==> config.mk <==
export PLATFORM = ihp-sg13g2
export DESIGN_NAME = fifo_uart_tx
export DESIGN_NICKNAME = d
export VERILOG_FILES = /design/src/rtl/uart_pkg.sv /design/src/rtl/baud_tick_gen.sv /design/src/rtl/fifo_uart_tx.sv
export SDC_FILE = /design/constraint.sdc
export NUM_CORES = 1
export LEC_CHECK = 0
export ABC_AREA = 1
export BUFFER_PORTS_ARGS = -buffer_cell sg13g2_buf_2
export CAP_MARGIN = 30
export CORE_MARGIN = 25
export CORE_UTILIZATION = 35
export CTS_BUF_LIST = sg13g2_buf_8
export DETAILED_ROUTE_END_ITERATION = 8
export GPL_ROUTABILITY_DRIVEN = 0
export MAX_ROUTING_LAYER = Metal4
export PLACE_DENSITY = 0.53
export RECOVER_POWER = 100
export SYNTH_ARGS = -nofsm -noshare
export SYNTH_HDL_FRONTEND = slang
export SYNTH_SLANG_ARGS = --single-unit
==> constraint.sdc <==
create_clock -name clk -period 1.25 [get_ports clk]
set_input_delay 0.125 -clock clk [delete_from_list [all_inputs] [get_ports clk]]
set_output_delay 0.125 -clock clk [all_outputs]
set_load 0.1 [all_outputs]
==> src/rtl/uart_pkg.sv <==
// Shared definitions for the FIFO-drain UART transmitter: state encoding and line levels.
package uart_pkg;

  typedef enum logic [2:0] {
    IDLE   = 3'd0,
    POP    = 3'd1,
    LOAD   = 3'd2,
    START  = 3'd3,
    DATA   = 3'd4,
    PARITY = 3'd5,
    STOP   = 3'd6
  } uart_state_t;

  localparam logic UART_IDLE_LEVEL = 1'b1;
  localparam logic START_LEVEL     = 1'b0;

endpackage

==> src/rtl/baud_tick_gen.sv <==
// Bit-period counter: counts 0..CLKS_PER_BIT-1 and flags the terminal count as a one-cycle tick.
module baud_tick_gen
  import uart_pkg::*;
#(
  parameter int CLKS_PER_BIT = 868
) (
  input  logic clk,
  input  logic reset_n,
  input  logic clear,
  output logic tick
);

  localparam int CW = (CLKS_PER_BIT > 1) ? $clog2(CLKS_PER_BIT) : 1;
  localparam logic [CW-1:0] TERM = CW'(CLKS_PER_BIT - 1);

  logic [CW-1:0] cnt;

  always_ff @(posedge clk or negedge reset_n) begin
    if (!reset_n) begin
      cnt <= '0;
    end else if (clear || cnt == TERM) begin
      cnt <= '0;
    end else begin
      cnt <= cnt + 1'b1;
    end
  end

  assign tick = (cnt == TERM);

endmodule

==> src/rtl/fifo_uart_tx.sv <==
// Drains a registered-read FIFO and serializes each byte as an 8N1 frame (optional even parity).
module fifo_uart_tx
  import uart_pkg::*;
#(
  parameter int WIDTH        = 8,
  parameter int CLKS_PER_BIT = 868,
  parameter int PARITY_EN    = 0
) (
  input  logic             clk,
  input  logic             reset_n,
  input  logic             tx_enable,
  input  logic             fifo_empty,
  input  logic [WIDTH-1:0] fifo_data,
  output logic             fifo_read_en,
  output logic             tx,
  output logic             busy,
  output logic             frame_done
);

  localparam int BW = $clog2(WIDTH + 1);
  localparam logic [BW-1:0] LAST_BIT = BW'(WIDTH - 1);

  uart_state_t      state;
  logic [WIDTH-1:0] shreg;
  logic [WIDTH-1:0] shreg_nx;
  logic [BW-1:0]    bit_cnt;
  logic             parity_bit;
  logic             tick;
  logic             baud_clear;
  logic             can_pop;

  // Handshake: a pop is issued only when tx_enable && !fifo_empty are seen at the edge that
  // enters POP; the FIFO presents data_out one cycle later, which LOAD captures unconditionally.
  assign can_pop      = tx_enable && !fifo_empty;
  assign shreg_nx     = shreg >> 1;
  assign baud_clear   = (state == IDLE) || (state == POP) || (state == LOAD);
  assign fifo_read_en = (state == POP);
  assign busy         = (state != IDLE);
  assign frame_done   = (state == STOP) && tick;

  baud_tick_gen #(.CLKS_PER_BIT(CLKS_PER_BIT)) u_baud (
    .clk     (clk),
    .reset_n (reset_n),
    .clear   (baud_clear),
    .tick    (tick)
  );

  always_ff @(posedge clk or negedge reset_n) begin
    if (!reset_n) begin
      state      <= IDLE;
      shreg      <= '0;
      bit_cnt    <= '0;
      parity_bit <= 1'b0;
      tx         <= UART_IDLE_LEVEL;
    end else begin
      case (state)
        IDLE: begin
          tx <= UART_IDLE_LEVEL;
          if (can_pop) state <= POP;
        end
        POP: begin
          tx    <= UART_IDLE_LEVEL;
          state <= LOAD;
        end
        LOAD: begin
          shreg      <= fifo_data;
          parity_bit <= ^fifo_data;
          bit_cnt    <= '0;
          tx         <= START_LEVEL;
          state      <= START;
        end
        START: begin
          if (tick) begin
            tx    <= shreg[0];
            state <= DATA;
          end
        end
        DATA: begin
          if (tick) begin
            shreg <= shreg_nx;
            if (bit_cnt == LAST_BIT) begin
              bit_cnt <= '0;
              if (PARITY_EN != 0) begin
                tx    <= parity_bit;
                state <= PARITY;
              end else begin
                tx    <= UART_IDLE_LEVEL;
                state <= STOP;
              end
            end else begin
              bit_cnt <= bit_cnt + 1'b1;
              tx      <= shreg_nx[0];
            end
          end
        end
        PARITY: begin
          if (tick) begin
            tx    <= UART_IDLE_LEVEL;
            state <= STOP;
          end
        end
        STOP: begin
          tx <= UART_IDLE_LEVEL;
          // Back-to-back frames re-enter POP directly, leaving POP+LOAD as the only gap.
          if (tick) state <= can_pop ? POP : IDLE;
        end
        default: begin
          tx    <= UART_IDLE_LEVEL;
          state <= IDLE;
        end
      endcase
    end
  end

endmodule

==> impl_summary.txt, run 1 <==
----------------------------------------------------
[Run status]
  Outcome ... finished, final reports clean

[Logic synthesis]
  Area fraction of the dominant cell type after synthesis ... 0.500
  Cell taking the most area after synthesis ... sg13g2_dfrbpq_1
  Leading cell types by total area after synthesis ... sg13g2_dfrbpq_1 50%, sg13g2_nand2_1 9.4%, sg13g2_o21ai_1 7.8%
  Post-synthesis share of cell area spent on xor and xnor gates ... 0
  Flops & latches, synth ... 26
  Library cells used by synthesis ... 17
  Fraction of the yosys area taken by sequential cells ... 0.500
  Mean post-synth cell area ... 14.2 sq um
  Mux share of post-synthesis cell area ... 0
  Simple-gate share of the synthesized area ... 0.340
  Post-Synthesis Net Count ... roughly 190
  Dominant combinational cell family by area after synthesis ... simple AND/OR/NAND/NOR gates
  Post-synthesis instance area ... around 0.0025 sq mm
  Synthesized instance count ... approximately 180
  Warning count from the yosys run ... 1
  Fraction of the mapped netlist area in compound gates ... 0.0962

[Floorplanning]
  Number of tap cells added at floorplan ... 0
  Die width ... 135 microns
  Number of placed I/O pins ... 16
  Floorplan die area ... roughly 0.018 sq mm
  Core Footprint ... ~0.0070 sq mm
  Die height ... about 140 microns
  Total number of placement rows ... 22
  Initial Util ... 0.362

[Timing]
  Slew margin rel. ... 0.829
  Final Hold Violating Endpoints ... 0
  Max-slew violations ... 0
  Total negative setup slack ... 0 ns
  Setup repair after global routing missed its margin ... false
  Worst clock skew on the final layout ... roughly 0.0034 ns
  Final worst path period need ... 1.13 ns
  Transition at the pin with the smallest max-transition slack ... around 0.43 ns
  Final period util ... 0.904
  Max-fanout violation count ... 0
  Maximum clock rate ... slightly below 0.9 GHz
  Setup violation total in the final timing report ... 0

[Setup path]
  Delay-heaviest family, CP ... buffers and inverters
  Crit path launch type ... flop
  Buffer and inverter count on the worst path ... 3
  CP arrival ... between 1 and 1.5 ns
  Endpoint type of the worst setup path ... flop
  Highest fanout seen on the critical path ... 7
  Biggest cell delay along the critical path ... between 0.2 and 0.3 ns
  Crit path cell chain ... inv_2 -> nor3_2 -> buf_1 -> buf_1 -> nand2b_1 -> o21ai_1 -> o21ai_1
  Worst setup path category ... reg -> reg
  Data required time of the worst path ... around 1.3 ns
  CP max-delay cell ... sg13g2_dfrbpq_1

[Layout]
  Final standard cell utilization of the core ... 0.410
  Layout Cell Area excl Fill ... 0.00288 sq mm
  Area added between synthesis and finish ... 13.3%
  Number of standard cells in the layout, taps in and fillers out ... ~210
  Fraction of final layout cells with drive strength greater than 1 ... 0.146
  NumNets Final ... between 200 and 250
  Filler cells ... approximately 470
  Ant. Diodes ... 0
  Most frequent cells in the layout ... 33 x sg13g2_nand2_1, 26 x sg13g2_dfrbpq_1, 22 x sg13g2_o21ai_1
  Most common cell after layout, fill and taps aside ... sg13g2_nand2_1

[Power]
  Total power of the final layout ... ~2.9 mW
  Static leakage power ... 266 nW
  Maximum resistive drop on vdd ... 6.79 mV
  Power density over the cells ... a little over 1000 mW/mm^2

[Detailed routing]
  Mean routed wirelength per cell ... between 15 and 20 microns
  DRC ... 0
  Via density per instance ... approximately 5.6
  ANT nets after route ... 0
  Count of TritonRoute iterations in the first routing pass ... 4
  Wire length reported by the detailed router ... approximately 4.1 mm
  Via count ... approximately 1200
  DR iter-0 viols ... 53

[Global routing]
  Total routing usage reported by global routing ... 0.0455
  Number of global-route vias before repair ... about 1300
  Largest net degree at the start of global routing ... 9
  Wire length of the first global-routing pass ... just under 7 mm
  Antenna violations before repair ... 0
  Total congestion overflow after global routing ... 0

[CTS]
  Maximum clock path buffer count ... 2
  Num CTS Buffers ... 5
  Clock tree root driver cell ... sg13g2_buf_8
  Number of buffers inserted by hold repair at cts ... 0
  Clock sink total ... 26
  Clock Pin Slew Worst Setup and Hold Paths ... roughly 0.030 ns
  Clock latency at the later pin of the worst-skew pair ... 0.14 ns
  Max H-tree Level ... 2
  TritonCTS clock tree ... built

[Placement]
  Inst Count DP ... ~200
  Post-Place Cell Area ... ~0.0027 sq mm
  Number of port buffers ... 15
  Final HPWL from detailed placement ... about 3.4 mm

[Worst hold path]
  Path class of the lowest-slack min-delay path ... in -> reg

[Job]
  Max-cap check violation count ... 0

----------------------------------------------------
[power by group]
group          internal (mW)  switching, mW  total (mW)
clock                  0.300          0.202       0.502
combinational          0.301          0.611       0.912
sequential              1.43         0.0923        1.53
total                   2.04          0.905        2.94
[repair_timing]
item	CTS	global route
endpoints found under the setup margin	0	4
resized for setup	0	3
setup buffers	0	0
[sequential cells by signal, indices dropped and copies added, names as in the netlist]
signal      count
u_baud.cnt     10
shreg           8
bit_cnt         4
state           3
tx              1
[metal layers]
| layer | vias to the layer above | wire, microns | GRT usage | part of all wire |
|---|---|---|---|---|
| Metal5 | - | 0 | - | 0 |
| Metal4 | 0 | 0 | 0 | 0 |
| Metal3 | 2 | 1790 | 0.0527 | 0.43 |
| Metal2 | 522 | 2350 | 0.0815 | 0.57 |
| Metal1 | 669 | - | - | - |
[area by class of cell]
cell class,instances,area (sq um),area share
timing repair buffer,29,241,0.0837
sequential,26,1270,0.442
inverter,21,118,0.0409
multi-input combinational,129,1120,0.389
clock inverter,2,10.9,0.00378
clock buffer,5,118,0.0409
[metrics by stage]
stage	setup slack (ns)	hold slack, ns
global route	0.0108	0.157
CTS	0.0136	0.157
finish	0.120	0.160
detailed placement	0.0949	0.281
global placement	0.149	0.270
floorplan	0.148	0.222
[final timing paths]
| kind | start | end | slack [ns] | depth (start not counted) |
|---|---|---|---|---|
| worst max-delay path | state[2] | shreg[6] | 0.12 | 7 |
| worst min-delay path | fifo_data[7] | shreg[7] | 0.16 | 3 |
| worst max register to register | state[2] | shreg[6] | 0.12 | 7 |
| worst min register to register | u_baud.cnt[0] | u_baud.cnt[0] | 0.28 | 1 |
| max in group asynchronous | reset_n | bit_cnt[3] | 0.66 | 2 |
| min in group asynchronous | reset_n | shreg[3] | 0.29 | 1 |
[cells by family after synthesis]
group,count (synthesis)
buffers and inverters,24
AOI/OAI and AO/OA,27
and+or+nand+nor,102
DFF,26
[cell usage after synthesis (all sizes together)]
cell / number
nand2b: 9
nor2b: 5
dfrbpq: 26
nor4: 3
nand4: 1
nand3: 13
nor3: 12
nor2: 21
a21oi: 5
o21ai: 22
inv: 21
nand2: 38
buf: 3
[worst register-to-register path, delay by kind of cell, from the launching register on]
kind | cells | stage delay, ns
flops | 1 | 0.25
compound gates | 2 | 0.12
buf+inv | 3 | 0.39
simple gates | 2 | 0.24
Power figures use the tool's default switching activity.
==> run 2, diff against run 1 <==
- CORE_UTILIZATION: 35 -> 30
- PLACE_DENSITY: 0.53 -> 0.47
==> impl_summary.txt, run 2 (synthesized netlist as in run 1, its figures left out) <==
----------------------------------------------------
[Run status]
  Outcome ... finished, final reports clean

[Setup path]
  Data required time of the worst path ... 1.27 ns (about the same)
  Worst setup path category ... reg -> reg
  Endpoint type of the worst setup path ... flop
  Highest fanout seen on the critical path ... 8 (+1)
  Crit path launch type ... flop
  Startpoint of the worst setup timing path ... state[2]
  CP arrival ... 1.16 ns (about the same)
  Reg-to-reg critical path startpoint ... state[2]

[Timing]
  Worst clock skew on the final layout ... 0.000955 ns (-0.00240 ns)
  Max-fanout violation count ... 0 (unchanged)
  Transition at the pin with the smallest max-transition slack ... 0.439 ns (+0.0107 ns)
  Setup repair after global routing missed its margin ... false
  Slew margin rel. ... 0.825 (-0.00428)
  Total negative setup slack ... 0 ns (unchanged)
  Max-slew violations ... 0 (unchanged)
  Setup violation total in the final timing report ... 0 (unchanged)
  Final worst path period need ... 1.14 ns (+0.0101 ns)
  Final Hold Violating Endpoints ... 0 (unchanged)
  Minimum hold slack ... 0.163 ns (+0.00277 ns)
  Maximum clock rate ... 0.877 GHz (-0.89%)
  Final worst slack ... 0.110 ns (-0.0101 ns)
  Final period util ... 0.912 (+0.00809)

[Floorplanning]
  Die width ... 142 microns (+5.1%)
  Die height ... 142 microns (+5.1%)
  Initial Util ... 0.321 (-0.0413)
  Core Footprint ... 0.00793 sq mm (+13%)
  Number of placed I/O pins ... 16 (unchanged)
  Total number of placement rows ... 23 (+4.5%)
  Number of tap cells added at floorplan ... 0 (unchanged)
  Floorplan die area ... 0.0202 sq mm (+10%)

[Global routing]
  Total routing usage reported by global routing ... 0.0452 (-0.000253)
  Antenna violations before repair ... 0 (unchanged)
  Total congestion overflow after global routing ... 0 (unchanged)
  Largest net degree at the start of global routing ... 9 (unchanged)
  Wire length of the first global-routing pass ... 7.38 mm (+8.0%)
  Number of global-route vias before repair ... 1334 (+6.0%)

[Layout]
  Filler cells ... 535 (+15%)
  Most common cell after layout, fill and taps aside ... sg13g2_nand2_1
  Ant. Diodes ... 0 (unchanged)
  Final standard cell utilization of the core ... 0.362 (-0.0486)
  Multi-input combinational cell area ... 0.00112 sq mm (unchanged)
  Number of standard cells in the layout, taps in and fillers out ... 210 (-0.94%)
  Area occupied by registers ... 0.00127 sq mm (unchanged)
  Layout Cell Area excl Fill ... 0.00287 sq mm (-0.50%)
  Reg with most FFs ... u_baud.cnt
  Most frequent cells in the layout ... 33 x sg13g2_nand2_1, 26 x sg13g2_dfrbpq_1, 22 x sg13g2_o21ai_1
  Area added between synthesis and finish ... 12.7%
  Max reg flops ... 10 (unchanged)
  NumNets Final ... 222 (-0.89%)
  Fraction of final layout cells with drive strength greater than 1 ... 0.152 (+0.00615)
  Largest registers ... u_baud.cnt (10), shreg (8), bit_cnt (4)

[Detailed routing]
  Mean routed wirelength per cell ... 20.6 microns (+5.4%)
  Metal4 wire len ... 8 microns (+8 microns)
  Via density per instance ... 5.79 (+2.8%)
  Wire length on Metal3 ... 2.12 mm (+18%)
  Count of TritonRoute iterations in the first routing pass ... 4 (unchanged)
  Metal2 Wirelength ... 2.20 mm (-6.5%)
  Wire length reported by the detailed router ... 4.33 mm (+4.4%)
  ANT nets after route ... 0 (unchanged)
  Via count ... 1215 (+1.8%)
  DRC ... 0 (unchanged)
  DR iter-0 viols ... 61 (+15%)

[CTS]
  Clock Pin Slew Worst Setup and Hold Paths ... 0.03 ns (about the same)
  Maximum clock path buffer count ... 2 (unchanged)
  Num CTS Buffers ... 5 (unchanged)
  Number of setup buffers added after CTS ... 0 (unchanged)
  TritonCTS clock tree ... built
  Max H-tree Level ... 2 (unchanged)
  Clock latency at the later pin of the worst-skew pair ... 0.14 ns (about the same)
  Clock sink total ... 26 (unchanged)
  Clock tree root driver cell ... sg13g2_buf_8

[Power]
  Total power of the final layout ... 2.96 mW (+0.49%)
  Maximum resistive drop on vdd ... 5.18 mV (-24%)
  Static leakage power ... 322 nW (+21%)
  Power density over the cells ... 1030 mW/mm^2 (+1.0%)

[Placement]
  Inst Count DP ... 203 (-0.98%)
  Number of port buffers ... 15 (unchanged)
  Final HPWL from detailed placement ... 3.42 mm (+1.0%)
  Pre-CTS setup slack ... 0.0970 ns (+0.00212 ns)
  Post-Place Cell Area ... 0.00273 sq mm (-0.59%)

[Worst hold path]
  Worst Min Path Start ... fifo_data[7]
  Path class of the lowest-slack min-delay path ... in -> reg

[Job]
  Max-cap check violation count ... 0 (unchanged)

----------------------------------------------------
-- run 2: changes by cell type in the layout (fill, tap and decap cells not counted) --
cell / previous run / this run
sg13g2_nor3_2: 2 / 1
sg13g2_nor2_1: 19 / 18
sg13g2_nor2b_1: 5 / 4
sg13g2_nor3_1: 10 / 11
sg13g2_nor2b_2: 0 / 1
sg13g2_buf_1: 15 / 13
sg13g2_nor2_2: 2 / 3
-- run 2: final timing paths --
check                      depth (start not counted)             to  slack [ns]
setup / recovery                                   7       shreg[4]        0.11
hold / removal                                     3       shreg[7]        0.16
setup reg to reg                                   7       shreg[4]        0.11
hold reg to reg                                    1  u_baud.cnt[0]        0.28
max in group asynchronous                          2  u_baud.cnt[0]        0.68
min in group asynchronous                          1  u_baud.cnt[8]        0.26
-- run 2: power breakdown --
part,internal (mW),switching (mW)
sequential,1.44,0.0916
combinational,0.299,0.628
clock,0.300,0.202
-- run 2: critical path, cell delays in order, from the launching register on --
cell	delay, ns
sg13g2_dfrbpq_1	0.24
sg13g2_inv_1	0.08
sg13g2_nor3_2	0.15
sg13g2_buf_1	0.19
sg13g2_buf_2	0.16
sg13g2_nand2b_1	0.07
sg13g2_o21ai_1	0.05
sg13g2_o21ai_1	0.07
-- run 2: area by class of cell --
type,count,area share
repair buffers,27,0.0791
multi-input cells,129,0.391
inverters,21,0.0411
clock buffers,5,0.0411
flip-flops and latches,26,0.444
clock inverters,2,0.00380
-- run 2: metal layers --
layer   vias to the layer above  share of wire  GRT usage
Metal3                        5           0.49     0.0596
Metal4                        0         0.0018          0
Metal1                      662              -          -
Metal5                        -              0          -
Metal2                      548           0.51     0.0716
-- run 2: what timing repair did --
action | CTS | global route
hold buffers | 0 | 0
setup endpoints to repair | 1 | 7
resized for setup | 1 | 4
==> run 3, diff against run 2 <==
- PLACE_DENSITY: 0.47 -> unset
- PLACE_DENSITY_LB_ADDON: unset -> 0.1
==> impl_summary.txt, run 3 (synthesized netlist as in run 1, its figures left out) <==
----------------------------------------------------
[Run status]
  Outcome ... finished, final reports clean

[Layout]
  Most common cell after layout, fill and taps aside ... sg13g2_nand2_1
  Most frequent cells in the layout ... 33 x sg13g2_nand2_1, 26 x sg13g2_dfrbpq_1, 22 x sg13g2_o21ai_1
  Reg with most FFs ... u_baud.cnt
  Max reg flops ... 10 (unchanged)
  Final standard cell utilization of the core ... 0.362 (about the same)
  Largest registers ... u_baud.cnt (10), shreg (8), bit_cnt (4)
  NumNets Final ... 223 (+0.45%)
  Area added between synthesis and finish ... 12.8% (about the same)
  Ant. Diodes ... 0 (unchanged)
  Fraction of final layout cells with drive strength greater than 1 ... 0.147 (-0.00546)
  Number of standard cells in the layout, taps in and fillers out ... 211 (+0.48%)

[Global routing]
  Total routing usage reported by global routing ... 0.0456 (+0.000421)
  Antenna violations before repair ... 0 (unchanged)
  Total congestion overflow after global routing ... 0 (unchanged)
  Largest net degree at the start of global routing ... 9 (unchanged)
  Number of global-route vias before repair ... 1308 (-1.9%)
  Wire length of the first global-routing pass ... 7.39 mm (+0.19%)

[Power]
  Total power of the final layout ... 2.95 mW (-0.16%)
  Static leakage power ... 322 nW (-0.11%)
  Power density over the cells ... 1030 mW/mm^2 (-0.23%)
  Maximum resistive drop on vdd ... 4.16 mV (-20%)

[Setup path]
  CP arrival ... 1.00 ns (-0.16 ns)
  Crit path cell chain ... nand2_2 -> nor4_2 -> nor2b_1 -> buf_4
  Worst setup path category ... reg -> out
  Highest fanout seen on the critical path ... 6 (-2)
  CP max-delay cell ... sg13g2_dfrbpq_1
  Endpoint type of the worst setup path ... output pin
  Data required time of the worst path ... 1.12 ns (-0.15 ns)
  Crit path launch type ... flop
  Biggest cell delay along the critical path ... 0.20 ns (-0.04 ns)

[Floorplanning]
  Core Footprint ... 0.00793 sq mm (unchanged)
  Number of placed I/O pins ... 16 (unchanged)
  Die width ... 142 microns (unchanged)
  Total number of placement rows ... 23 (unchanged)
  Initial Util ... 0.321 (unchanged)
  Number of tap cells added at floorplan ... 0 (unchanged)
  Die height ... 142 microns (unchanged)
  Floorplan die area ... 0.0202 sq mm (unchanged)

[Timing]
  Setup violation total in the final timing report ... 0 (unchanged)
  Maximum clock rate ... 0.892 GHz (+1.7%)
  Setup repair after global routing missed its margin ... false
  Minimum hold slack ... 0.159 ns (-0.00376 ns)
  Final Hold Violating Endpoints ... 0 (unchanged)
  Total negative setup slack ... 0 ns (unchanged)
  Slew margin rel. ... 0.833 (+0.00759)
  Transition at the pin with the smallest max-transition slack ... 0.420 ns (-0.0190 ns)
  Final worst path period need ... 1.12 ns (-0.0194 ns)
  Max-slew violations ... 0 (unchanged)
  Final period util ... 0.897 (-0.0155)
  Worst clock skew on the final layout ... 0.00229 ns (+0.00134 ns)
  Max-fanout violation count ... 0 (unchanged)

[CTS]
  Num CTS Buffers ... 5 (unchanged)
  Clock latency at the later pin of the worst-skew pair ... 0.14 ns (about the same)
  Clock sink total ... 26 (unchanged)
  Maximum clock path buffer count ... 2 (unchanged)
  Clock tree root driver cell ... sg13g2_buf_8
  Clock Pin Slew Worst Setup and Hold Paths ... 0.03 ns (about the same)
  TritonCTS clock tree ... built
  Number of setup buffers added after CTS ... 0 (unchanged)
  Number of buffers inserted by hold repair at cts ... 0 (unchanged)
  Max H-tree Level ... 2 (unchanged)

[Job]
  Max-cap check violation count ... 0 (unchanged)

[Detailed routing]
  Metal4 wire len ... 53 microns (+560%)
  Count of TritonRoute iterations in the first routing pass ... 4 (unchanged)
  Via count ... 1222 (+0.58%)
  ANT nets after route ... 0 (unchanged)
  Mean routed wirelength per cell ... 20.9 microns (+1.2%)
  DRC ... 0 (unchanged)
  Wire length reported by the detailed router ... 4.40 mm (+1.7%)
  Wire length on Metal3 ... 2.10 mm (-1.0%)
  Via density per instance ... 5.79 (about the same)
  Metal2 Wirelength ... 2.25 mm (+2.3%)
  DR iter-0 viols ... 111 (+82%)

[Placement]
  Inst Count DP ... 204 (+0.49%)
  Number of port buffers ... 15 (unchanged)
  Final HPWL from detailed placement ... 3.49 mm (+2.2%)

[Worst hold path]
  Path class of the lowest-slack min-delay path ... in -> reg

----------------------------------------------------
[run 3: cell types whose count changed in the layout (fill, tap and decap cells not counted), sizes merged]
cell / previous run / this run
buf: 32 / 33
[run 3: path summary, 6_finish.rpt]
kind,from,endpoint,slack (ns),depth (start not counted)
max in group asynchronous,reset_n,u_baud.cnt[2],0.69,2
min,fifo_data[7],shreg[7],0.16,3
max,u_baud.cnt[0],frame_done,0.13,4
min reg2reg,u_baud.cnt[0],u_baud.cnt[0],0.28,1
min in group asynchronous,reset_n,bit_cnt[1],0.26,1
max reg2reg,state[2],shreg[4],0.15,6
[run 3: what timing repair did]
item / CTS / global route
pin swaps: 0 / 0
resized for setup: 1 / 3
setup endpoints to repair: 1 / 5
[run 3: critical path: cells and delay by family (launching register included)]
family / cells / cell delay, ns
flops: 1 / 0.20
simple gates: 3 / 0.46
buf+inv: 1 / 0.19
[run 3: area by class of cell]
cell class	count	area (sq um)
fill	542	5060
sequential	26	1270
multi-input combinational	129	1110
timing repair buffer	28	236
clock buffer	5	118
inverter	21	118
clock inverter	2	10.9
[run 3: power breakdown]
part | switching (mW) | internal, mW | total (mW)
logic | 0.625 | 0.301 | 0.926
registers | 0.0854 | 1.43 | 1.52
clock network | 0.203 | 0.300 | 0.504
total | 0.914 | 2.04 | 2.95
[run 3: layer usage]
metal / GRT usage / share of wire / vias up
Metal1: - / - / 667
Metal2: 0.0746 / 0.51 / 547
Metal4: 0 / 0.012 / 0
Metal5: - / 0 / -
Metal3: 0.0583 / 0.48 / 8
[run 3: per-stage QoR]
stage	worst slack, ns	cell area [sq um]
global placement	0.126	2740
floorplan	0.148	2550
detailed placement	0.0707	2740
global route	0.00848	2870
finish	0.129	2870
CTS	0.0222	2870
